--- src/rtl/scan_obf_shifter.sv ---
// scan_obf_shifter: captures a state word, shifts it out as se/so pairs, masking so with an LFSR when the key is wrong
module scan_obf_shifter #(
    parameter int          CHAIN_LEN   = 16,
    parameter logic [7:0]  CORRECT_KEY = 8'hA5
) (
    input  logic                 clk,
    input  logic                 reset,
    input  logic                 start,
    input  logic [CHAIN_LEN-1:0] capture_data,
    input  logic [7:0]           key,
    input  logic                 si,
    output logic                 se,
    output logic                 so,
    output logic                 busy,
    output logic                 done,
    output logic [CHAIN_LEN-1:0] chain_out
);
    localparam int CW = $clog2(CHAIN_LEN) + 1;

    typedef enum logic [1:0] {IDLE, CAPTURE, SHIFT, DONE} state_t;

    state_t               state, state_nxt;
    logic [CHAIN_LEN-1:0] sreg;
    logic [7:0]           lfsr;
    logic [CW-1:0]        cnt;
    logic                 key_ok;
    logic [7:0]           seed;

    assign seed = key ^ CORRECT_KEY;

    // state register
    always_ff @(posedge clk) begin
        if (reset) state <= IDLE;
        else       state <= state_nxt;
    end

    // next-state and outputs, decoded purely from registered state and data
    always_comb begin
        state_nxt = state;
        se        = 1'b0;
        so        = 1'b0;
        busy      = 1'b0;
        done      = 1'b0;
        chain_out = sreg;
        case (state)
            IDLE:    state_nxt = start ? CAPTURE : IDLE;
            CAPTURE: begin
                busy      = 1'b1;
                state_nxt = SHIFT;
            end
            SHIFT:   begin
                se        = 1'b1;
                busy      = 1'b1;
                so        = sreg[CHAIN_LEN-1] ^ (lfsr[0] & ~key_ok);
                state_nxt = (cnt == CW'(CHAIN_LEN - 1)) ? DONE : SHIFT;
            end
            DONE:    begin
                done      = 1'b1;
                state_nxt = IDLE;
            end
            default: state_nxt = IDLE;
        endcase
    end

    // chain, mask generator, shift counter and key verdict
    always_ff @(posedge clk) begin
        if (reset) begin
            sreg   <= '0;
            lfsr   <= 8'h01;
            cnt    <= '0;
            key_ok <= 1'b0;
        end else if (state == CAPTURE) begin
            sreg   <= capture_data;
            key_ok <= (key == CORRECT_KEY);
            cnt    <= '0;
            lfsr   <= (seed == 8'h00) ? 8'h01 : seed;
        end else if (state == SHIFT) begin
            sreg <= {sreg[CHAIN_LEN-2:0], si};
            lfsr <= {lfsr[6:0], lfsr[7] ^ lfsr[5] ^ lfsr[4] ^ lfsr[3]};
            cnt  <= cnt + 1'b1;
        end
    end
endmodule
--- config.mk ---
export PLATFORM = ihp-sg13g2
export DESIGN_NAME = scan_obf_shifter
export DESIGN_NICKNAME = d
export VERILOG_FILES = /design/src/rtl/scan_obf_shifter.sv
export SDC_FILE = /design/constraint.sdc
export NUM_CORES = 1
export LEC_CHECK = 0
export ABC_CLOCK_PERIOD_IN_PS = 1360
export BUFFER_PORTS_ARGS = -buffer_cell sg13g2_buf_2
export CORE_MARGIN = 25
export CORE_UTILIZATION = 51
export CTS_CLUSTER_SIZE = 7
export DETAILED_ROUTE_END_ITERATION = 10
export GPL_TIMING_DRIVEN = 0
export PLACE_DENSITY = 0.89
export SYNTH_ARGS = -nofsm -noshare
export SYNTH_HDL_FRONTEND = slang
export SYNTH_SLANG_ARGS = --single-unit
--- constraint.sdc ---
create_clock -name clk -period 1.36 [get_ports clk]
set_input_delay 0.068 -clock clk [delete_from_list [all_inputs] [get_ports clk]]
set_output_delay 0.068 -clock clk [all_outputs]
set_load 0.005 [all_outputs]
==> flow_results.org, run 1 <==
** GRT
- Antenna violations before repair :: 0
- The total overflow left after global routing is 0.
- The via count of the first global-routing pass came to 1,497.
- Across every metal layer, demand over resource in global routing totals 5.62%.
- Pin count of the biggest net entering global routing :: 9
- First-pass GRT wire length :: 9730 um

** Yosys
- Among all cell types in the netlist, the one instantiated most often is sg13g2_dfrbpq_1.
- Most used standard cells in the synthesized netlist :: sg13g2_dfrbpq_1 (32), sg13g2_a22oi_1 (20), sg13g2_a21oi_2 (17), sg13g2_nand2_2 (17), sg13g2_nand2_1 (10)
- For this run, the number of Yosys warnings is 1.
- Top-area cell type share of the netlist area :: 52.3%
- Gate count of the mapped netlist :: 159
- The cell area that synthesis handed to floorplanning was 3000 um2.
- Largest area contributor in the synthesized netlist :: sg13g2_dfrbpq_1
- Average cell area after synthesis :: 18.9 um2
- The number of different library cells used by synthesis comes to 25.
- Dominant synthesized flop cell :: sg13g2_dfrbpq_1
- Sequential cells were found to cover 52.3% of the synthesized design area.
- Synthesis-stage register bit count :: 32
- After synthesis, the cell types taking the most area are sg13g2_dfrbpq_1 (52%), sg13g2_a21oi_2 (8.2%), sg13g2_a22oi_1 (7.2%).

** Cells and area
- Relative to the synthesized area, the layout overhead comes to 29.6%.
- Proportion of layout cells with a drive suffix above 1 :: 40.9%
- 0 antenna diodes ended up in the layout.
- Design area :: 3890 um2
- At the end of the flow, the number of nets in the layout was 289.

** Clock network
- TritonCTS built the clock tree.
- Clock tree buffer depth :: 2
- Clock insertion delay at the later pin of the skew report :: 0.21 ns
- Clk sink count :: 32
- In this run, post-CTS hold repair placed 0 buffers.
- Counting the buffers created by CTS gives 9.
- The root buffer cell chosen for the clock tree is sg13g2_buf_4.
- Clock transition time at the flip-flop clock pins of the worst setup and hold paths :: 0.04 ns
- In this run the number of H-tree levels came out at 3.

** Detailed routing
- The pre-antenna-repair detailed-routing pass consisted of 4 iterations.
- Count of vias placed by the detailed router :: 1,405
- The first routing iteration left 52 violations.
- Number of nets with antenna violations after detailed routing :: 0
- Routed len/inst :: 24.6 um
- Top routing layer used :: Metal4
- After detailed routing, the number of vias per cell comes to 5.42.
- In the final routing, the length of wire on Metal2 measures 3610 um.
- Routed length on Metal3 :: 2640 um
- Aggregate routed wire length :: 6380 um
- After detailed routing, the Metal4 layer carries 125 um of wire.
- Post-detailed-route DRC marker count :: 0

** Timing
- Hold is met by 0.0557 ns.
- Worst Tran Pin Value :: 0.260 ns
- RSZ-0062 raised after global routing :: no
- Fmax achieved :: 0.800 GHz
- Clock Skews :: 0.00397 ns
- Final count of hold timing violations :: 0
- The worst pin sits at a relative slew slack of 89.6%.
- Period utilisation layout :: 91.9%
- Max-fanout violation count :: 0
- Final max-slew violation count :: 0
- Count of endpoints failing setup in the final report :: 0
- In the post-route analysis, the smallest setup slack over all paths is 0.110 ns.
- The worst path in the final design needs a cycle of 1.25 ns, including I/O delays and setup.

** Status
- Run status :: complete, no violations

** Floorplan
- For this design the top-level I/O count stands at 48.
- Total number of tap cells :: 0
- Chip Height :: 127 um
- After floorplanning, the core was divided into 19 placement rows.
- Core ar. :: 5450 um2
- Initial core utilization :: 55.1%
- Chip Width :: 127 um
- Area of the die :: 16,000 um2

** Power
- Power density of the placed cells :: 528 nW/um2
- Final Total Pwr :: 2.05 mW
- Leakage :: 118 nW
- The worst-case IR drop observed on VDD is 0.00356 V.

** Critical path
- Startpoint of the lowest-slack register-to-register path :: state[0]
- Required time at the worst-slack endpoint :: 1.45 ns
- Of all nets on the critical path, the largest fanout is 8.
- Capturing element of the worst setup path :: chain_out[3]
- The worst setup path is of the register to register kind.
- Kind of end point of the critical path :: register
- The critical path starts at state[0].
- Counting cells, the worst reg-to-reg path comes to 7.
- For the worst setup path, the data arrival time is 1.34 ns.
- CP startpoint kind :: register
- In this run the register-to-register setup slack is 0.11 ns.
- RR Endpoint :: chain_out[3]

** Placement
- Routability Congestion :: 0.510
- Total cell area at the placement stage :: 3720 um2
- Input and output buffers added on the ports amount to 46.
- After legalization and detailed placement, the total HPWL measured 5200 um.
- Prior to clock tree synthesis, the placed netlist has a worst setup slack of -0.0513 ns.

** Run
- Max_cap viols :: 0

** Hold path
- Class of the most critical hold timing path :: input pin to register
## metal layers
layer	global-route usage (%)	vias up
Metal1	-	758
Metal5	0	-
Metal3	8.48	36
Metal2	14.7	611
Metal4	0	0
## how the worst min path moves through the flow
stage,slack (ns),start,depth (start not counted),endpoint
after floorplan,0.21,key[1],2,lfsr[1]
after global placement,0.26,reset,2,cnt[0]
after detailed placement,0.27,reset,2,cnt[0]
after CTS,0.05,reset,2,cnt[0]
after global routing,0.04,reset,2,cnt[0]
final,0.06,reset,2,cnt[0]
## timing repair
| action | in CTS | in global routing |
|---|---|---|
| gates resized for setup | 1 | 3 |
| pin swaps | 0 | 1 |
| setup buffers | 0 | 3 |
| setup endpoints to repair | 13 | 14 |
## state kept, by name, summed over array words and instances, names as in the netlist
| name | cells |
|---|---|
| lfsr | 8 |
| cnt | 5 |
| key_ok | 1 |
| state | 2 |
| chain_out | 16 |
## cell usage in the layout (no fill, tap or decap), drive strengths merged
cell type and instances:
inv 1, xor2 5, dfrbpq 32, o21ai 2
a21oi 24, a22oi 20, nand2b 2, nor2 9
nor2b 3, a221oi 3, and2 3, tiehi 32
nor3 7, nand4 1, xnor2 4, nand2 27
nand3 2, buf 82
## stage by stage
stage / TNS, ns / instances / util, %
4_1_cts: 0 / 256 / 70.8
5_1_grt: 0 / 259 / 71.4
3_5_place_dp: -0.208 / 247 / 68.3
3_3_place_gp: 0 / 236 / 66.9
2_1_floorplan: 0 / 190 / -
6_report: 0 / 259 / 71.4
## critical path, cell delays in order (launching register included)
cell and delay [ns]:
sg13g2_dfrbpq_1 0.23, sg13g2_nor2b_2 0.17, sg13g2_buf_8 0.10, sg13g2_buf_2 0.14
sg13g2_buf_2 0.12, sg13g2_buf_1 0.18, sg13g2_a22oi_1 0.12, sg13g2_a21oi_2 0.07
## report_power, final
| part | internal (mW) | switching, mW |
|---|---|---|
| clock network | 0.241 | 0.204 |
| logic | 0.120 | 0.132 |
| registers | 1.33 | 0.0256 |
| total | 1.69 | 0.362 |
## cells by family (layout without fill, tap and decap cells)
family	Yosys count	in the layout	share of synthesized area, %
compound gates	49	49	19.6
xor+xnor	9	9	4.36
buf+inv	14	83	6.72
flops	32	32	52.3
other cells	1	32	0.242
simple gates	54	54	16.8
## cell type report
type | instances | area (um2)
Inverter | 1 | 5.44
Clock buffer | 9 | 131
Buffer | 13 | 196
Multi-Input combinational cell | 112 | 1230
Fill cell | 281 | 1560
Timing Repair Buffer | 60 | 528
Sequential cell | 32 | 1570
Tie cell | 32 | 232
No activity file was read; power rests on OpenSTA's default activity.
==> run 2, diff against run 1 <==
- ABC_CLOCK_PERIOD_IN_PS: 1360 -> unset
- CORE_ASPECT_RATIO: unset -> 0.75
==> flow_results.org, run 2 (synthesis gave the netlist of run 1 again) <==
** Clock network
- The buffer levels on the longest clock path is 2 (unchanged).
- TritonCTS clock tree :: built
- Hold Buf Count CTS :: 0 (unchanged)
- The depth of the CTS H-tree was 3 (unchanged).
- The tree is rooted in a sg13g2_buf_4.
- The register clock-pin slew on the reported worst setup and hold paths was 0.04 ns (about the same).
- Clk sink count :: 32 (unchanged)
- The clock buffer count from CTS came to 9 (unchanged).
- Clock insertion delay at the later pin of the skew report :: 0.22 ns (about the same)

** Power
- The worst IR drop on VDD was 0.00522 V (+47%).
- The share of power burned in combinational logic is 12.1% (-0.2 points).
- The register share of total power came to 66.0% (about the same).
- The share of total power consumed by net switching is 17.8% (+0.20 points).
- Power density of the placed cells :: 529 nW/um2 (+0.17%)
- Switching component of the power :: 0.367 mW (+1.3%)
- The total power of the final layout was 2.06 mW (+0.17%).
- The internal power is 1.69 mW (about the same).
- The clock share of power was 22.0% (+0.3 points).
- Leakage :: 134 nW (+13%)

** Floorplan
- Number of top-level pins :: 48 (unchanged)
- Area of the die :: 16,100 um2 (+0.50%)
- The effective utilization at floorplan is 53.1% (-1.9 points).
- The standard cell core area is 5640 um2 (+3.6%).
- The height of the die came to 116 um (-8.1%).
- The number of placement rows is 17 (-2).
- The floorplan die width came to 139 um (+9.4%).
- The number of well-tap cells placed came to 0 (unchanged).

** Placement
- I/O Buffers :: 46 (unchanged)
- Post-placement cell count :: 247 (unchanged)
- Routability Congestion :: 0.507 (-0.55%)
- Dpl hpwl :: 5220 um (+0.45%)

** Critical path
- The worst register-to-register path begins at state[0].
- CP Max Fanout :: 8 (unchanged)
- The arrival time of the worst setup path is 1.37 ns (+0.03 ns).
- Crit. Startpoint :: state[0]
- The data required time of the critical path came to 1.45 ns (about the same).
- The worst reg2reg path depth is 7 (unchanged).
- The critical path in this run is classified as register to register.
- Kind of end point of the critical path :: register
- Capturing element of the worst setup path :: chain_out[4]
- The worst setup path is launched from a register.
- RR Endpoint :: chain_out[4]
- Register-to-Register Setup Slack :: 0.08 ns (-0.03 ns)

** Timing
- Fmax achieved :: 0.783 GHz (-2.1%)
- Setup repair after global routing left no endpoint under its margin.
- Worst hold slack across all endpoints :: 0.0223 ns (-0.0335 ns)
- The final total negative setup slack was 0 ns (unchanged).
- The worst clock skew is 0.00330 ns (-0.000670 ns).
- The final setup violation count came to 0 (unchanged).
- The final number of hold-violating endpoints came to 0 (unchanged).
- The count of pins over their slew limit is 0 (unchanged).
- Minimum period implied by the final worst setup slack :: 1.28 ns (+0.0267 ns)
- Worst Tran Pin Value :: 0.261 ns (+0.000489 ns)
- The tightest slew margin relative to the limit was 89.6% (about the same).
- Max-fanout violation count :: 0 (unchanged)
- The final period utilization is 93.8% (+2.0 points).

** Detailed routing
- Detailed-routing iteration count for the pre-antenna-repair pass :: 4 (unchanged)
- The post-detailed-route count of antenna-violating nets is 0 (unchanged).
- Number of vias per cell :: 5.27 (-2.9%)
- The number of DRC markers in iteration 0 came to 64 (+23%).
- The detailed-route DRC error count came to 0 (unchanged).
- Routed length on Metal3 :: 2980 um (+13%)
- The Metal2 routed wirelength after detailed routing was 3350 um (-7.2%).
- The Metal4 layer wire length in the routed design was 67 um (-46%).
- Count of vias placed by the detailed router :: 1,369 (-2.6%)
- The sum of routed wire length over all layers is 6400 um (+0.31%).
- Routed len/inst :: 24.6 um (about the same)

** Cells and area
- In the layout the commonest cells are sg13g2_buf_2 (51), sg13g2_dfrbpq_1 (32), sg13g2_tiehi (32).
- Proportion of layout cells with a drive suffix above 1 :: 39.6% (-1.3 points)
- The fraction of the core area covered by cells at the end of the flow is 68.9% (-2.5 points).
- Combined flip-flop and latch cell area :: 1570 um2 (unchanged)
- Fillcell total :: 272 (-3.2%)
- Flip-flop count of the largest register after layout :: 16 (unchanged)
- Non-filler cells, final :: 260 (+0.39%)
- Commonest non-fill, non-tap cell in the layout :: sg13g2_buf_2
- The total inserted antenna cells is 0 (unchanged).
- Net count of the finished layout :: 290 (+0.35%)
- Multi-input combinational cell area :: 1220 um2 (-0.30%)
- The area growth from synthesis to layout is 29.6% (unchanged).

** GRT
- The number of antenna violations at the first check in global routing is 0 (unchanged).
- Global-route total usage across every layer :: 5.70% (+0.082 points)
- The pin count of the biggest net entering global routing was 9 (unchanged).
- The aggregate global routing overflow came to 0 (unchanged).
- Number of global-route vias before repair :: 1,494 (-0.20%)
- The first-pass GRT wire length is 10,100 um (+4.1%).

** Run
- The max-cap check violation count is 0 (unchanged).

** Hold path
- The startpoint identified for the worst hold timing path is reset.
- Class of the most critical hold timing path :: input pin to register

** Status
- Run status :: complete, no violations
-- run 2: cell types whose count changed in the layout (fill, tap and decap cells not counted) --
cell | previous run | this run
sg13g2_buf_1 | 14 | 17
sg13g2_buf_2 | 53 | 51
sg13g2_nor2b_1 | 1 | 2
sg13g2_nor2b_2 | 2 | 1
-- run 2: how the worst min path moves through the flow --
stage	cells past startpoint	slack (ns)	endpoint
2_1_floorplan	2	0.21	lfsr[1]
3_3_place_gp	2	0.24	cnt[0]
3_5_place_dp	2	0.25	cnt[0]
4_1_cts	2	0.009	cnt[0]
5_1_grt	2	0.01	cnt[0]
6_report	2	0.02	cnt[0]
-- run 2: power by group through the flow --
| stage | combinational, mW | clock, mW | sequential (mW) |
|---|---|---|---|
| detailed placement | 0.241 | 0 | 1.37 |
| floorplan | 0.148 | 0 | 1.36 |
| global placement | 0.227 | 0 | 1.37 |
| CTS | 0.242 | 0.468 | 1.36 |
| finish | 0.248 | 0.452 | 1.36 |
| global route | 0.273 | 0.512 | 1.36 |
-- run 2: worst max-delay path, cell delays in order, from the launching register on --
cell and delay [ns]:
sg13g2_dfrbpq_1 0.22, sg13g2_nor2b_1 0.20, sg13g2_buf_8 0.12, sg13g2_buf_2 0.13, sg13g2_buf_2 0.12, sg13g2_buf_1 0.17
sg13g2_a22oi_1 0.12, sg13g2_a21oi_2 0.07
-- run 2: final cells by class --
| type | count | share of cell area (%) |
|---|---|---|
| Sequential cell | 32 | 40.3 |
| Multi-Input combinational cell | 112 | 31.5 |
| Buffer | 13 | 5.04 |
| Inverter | 1 | 0.140 |
| Tie cell | 32 | 5.98 |
| Timing Repair Buffer | 61 | 13.7 |
| Clock buffer | 9 | 3.36 |
-- run 2: what timing repair did --
action	CTS	global route
pin swaps	0	1
setup endpoints to repair	3	2
gates resized for setup	2	1
setup buffers	0	4
-- run 2: metrics by stage --
step	worst slack [ns]	cell area [um2]
after CTS	0.0555	3860
after detailed placement	-0.0202	3720
after global placement	0.385	3640
final	0.0836	3890
after global routing	0.0264	3890
after floorplan	0.488	3220
-- run 2: layer usage --
metal   share of wire (%)  vias up  GRT usage, %
Metal5                  0        -             0
Metal4                1.0        0        0.0279
Metal3                 47       16          9.66
Metal2                 52      599          13.5
Metal1                  -      754             -
==> run 3, diff against run 2 <==
- RECOVER_POWER: unset -> 50
==> flow_results.org, run 3 (synthesis gave the netlist of run 1 again) <==
** Status
- Run status :: complete, no violations

** Placement
- The post-place instance area is 3720 um2 (unchanged).
- The HPWL after detailed placement came to 5220 um (unchanged).
- Routability Congestion :: 0.507 (unchanged)
- I/O Buffers :: 46 (unchanged)

** Detailed routing
- Number of nets with antenna violations after detailed routing :: 0 (unchanged)
- The detailed-route DRC error count is 0 (unchanged).
- Number of vias per cell :: 5.30 (+0.58%)
- The Metal2 routed wirelength after detailed routing came to 3320 um (-1.1%).
- Routed length on Metal3 :: 2980 um (+0.10%)
- Top routing layer used :: Metal4
- The sum of routed wire length over all layers was 6370 um (-0.53%).
- Routed len/inst :: 24.5 um (-0.53%)
- Routed length on Metal4 :: 67 um (unchanged)
- Count of vias placed by the detailed router :: 1,377 (+0.58%)
- Detailed-routing iteration count for the pre-antenna-repair pass :: 4 (unchanged)
- The number of DRC markers in iteration 0 came to 82 (+28%).

** Critical path
- The worst-path maximum fanout is 8 (unchanged).
- Kind of cell with the highest combined delay on the critical path :: buffers and inverters
- The critical path is of the register to register type.
- The worst stage delay on the critical path is 0.22 ns (about the same).
- Critical-path cell with the highest stage delay :: sg13g2_dfrbpq_1
- Traced cell by cell, the critical path runs through nor2b_1 > buf_8 > buf_2 > buf_2 > buf_1 > a22oi_1 > a21oi_2.
- The arrival time of the worst setup path was 1.36 ns (about the same).
- Counting stages on the worst path, the most repeated cell is sg13g2_buf_2.
- The reg-to-reg setup timing slack was 0.1 ns (about the same).
- Kind of end point of the critical path :: register
- The data required time of the critical path is 1.45 ns (about the same).
- Crit path buf inv count :: 4 (unchanged)
- CP startpoint kind :: register

** Clock network
- Root Buffer :: sg13g2_buf_4
- Clock transition time at the flip-flop clock pins of the worst setup and hold paths :: 0.04 ns (about the same)
- The clock network latency to the later pin of the worst-skew pair is 0.22 ns (about the same).
- Clock tree buffer depth :: 2 (unchanged)
- Clk sink count :: 32 (unchanged)
- TritonCTS clock tree :: built
- H-tree depth :: 3 (unchanged)
- Hold Buf Count CTS :: 0 (unchanged)
- Number of buffers added by the clock tree synthesis step :: 9 (unchanged)

** Timing
- The final setup violation count is 0 (unchanged).
- RSZ-0062 raised after global routing :: no
- Worst-case headroom to the max-slew limit :: 89.5% (about the same)
- The max-fanout violation count was 0 (unchanged).
- The shortest clock period the worst path allows after layout is 1.26 ns (-0.0124 ns).
- Clock Skews :: 0.00323 ns (-0.0000707 ns)
- The transition at the pin with the smallest max-transition slack came to 0.262 ns (+0.00143 ns).
- Fmax achieved :: 0.791 GHz (+0.98%)
- Final count of hold timing violations :: 0 (unchanged)
- Period utilisation layout :: 92.9% (-0.91 points)
- Final max-slew violation count :: 0 (unchanged)

** Floorplan
- The height of the die came to 116 um (unchanged).
- Initial core utilization :: 53.1% (unchanged)
- Chip Width :: 139 um (unchanged)
- Total number of tap cells :: 0 (unchanged)
- The top-level I/O count was 48 (unchanged).
- The number of placement rows came to 17 (unchanged).
- Area of the die :: 16,100 um2 (unchanged)
- Core ar. :: 5640 um2 (unchanged)

** GRT
- The via count of the first global-routing pass came to 1,494 (unchanged).
- Remaining Overflow, GRT :: 0 (unchanged)
- The first-pass GRT wire length came to 10,100 um (unchanged).
- Antenna violations before repair :: 0 (unchanged)
- Pin count of the biggest net entering global routing :: 9 (unchanged)
- The global-route usage over all layers came to 5.70% (unchanged).

** Cells and area
- Design area :: 3840 um2 (-1.3%)
- Number of diodes added for antenna fixing :: 0 (unchanged)
- Proportion of layout cells with a drive suffix above 1 :: 32.3% (-7.3 points)
- In the layout the commonest cells are sg13g2_buf_1 (35), sg13g2_buf_2 (34), sg13g2_dfrbpq_1 (32), sg13g2_tiehi (32), sg13g2_a22oi_1 (20).
- Compared with the post-synthesis result, the final layout area differs by 27.9%.
- The fill cell total of the finished layout was 284 (+4.4%).
- Net count of the finished layout :: 290 (unchanged)
- The flip-flop count of the largest register after layout was 16 (unchanged).
- Leaving out fill and tap cells, the most frequent cell in the layout is sg13g2_buf_1.

** Power
- The cell area power density is 534 nW/um2 (+0.83%).
- Final Total Pwr :: 2.05 mW (-0.49%)
- The worst IR drop on VDD came to 0.00526 V (+0.70%).
- The static leakage came to 134 nW (-0.46%).

** Run
- Max_cap viols :: 0 (unchanged)

** Hold path
- The worst hold path belongs to the class input pin to register.
run 3: changes by cell type in the layout (fill, tap and decap cells not counted):
| cell | change |
|---|---|
| sg13g2_buf_8 | -1 |
| sg13g2_nor2b_1 | +1 |
| sg13g2_nor2b_2 | -1 |
| sg13g2_buf_1 | +18 |
| sg13g2_buf_2 | -17 |
run 3: stage by stage:
step	utilization, %	std cells	setup TNS, ns	hold WS [ns]	setup WS, ns
2_1_floorplan	-	190	0	0.207	0.488
3_3_place_gp	64.5	236	0	0.243	0.385
3_5_place_dp	65.9	247	-0.0202	0.248	-0.0202
4_1_cts	68.3	256	0	0.00923	0.0555
5_1_grt	68.0	260	0	0.0140	0.0184
6_report	68.0	260	0	0.0249	0.0961
run 3: report_power, final:
part / switching, mW / total [mW] / internal, mW
clock network: 0.210 / 0.451 / 0.241
logic: 0.129 / 0.239 / 0.110
registers: 0.0257 / 1.36 / 1.33
run 3: repair_timing:
| item | 4_1_cts | 5_1_grt |
|---|---|---|
| setup endpoints to repair | 3 | 2 |
| pin swaps | 0 | 1 |
| gates resized for setup | 2 | 1 |
| setup buffers | 0 | 4 |
run 3: final timing paths:
check / from / end / cells past startpoint
worst max-delay path: state[0] / chain_out[4] / 7
worst min-delay path: reset / cnt[0] / 2
worst max register to register: state[0] / chain_out[4] / 7
worst min register to register: key_ok / key_ok / 2
run 3: area by class of cell:
cell class	instances	area, um2	share of cell area, %
flip-flops and latches	32	1570	40.9
tie cells	32	232	6.05
clock buffers	9	131	3.41
repair buffers	61	501	13.1
plain buffers	13	180	4.68
inverters	1	5.44	0.142
multi-input cells	112	1220	31.8
run 3: routing by layer:
| metal | GRT usage, % | vias to the layer above |
|---|---|---|
| Metal1 | - | 755 |
| Metal2 | 13.5 | 609 |
| Metal3 | 9.66 | 13 |
| Metal4 | 0.0279 | 0 |
| Metal5 | 0 | - |
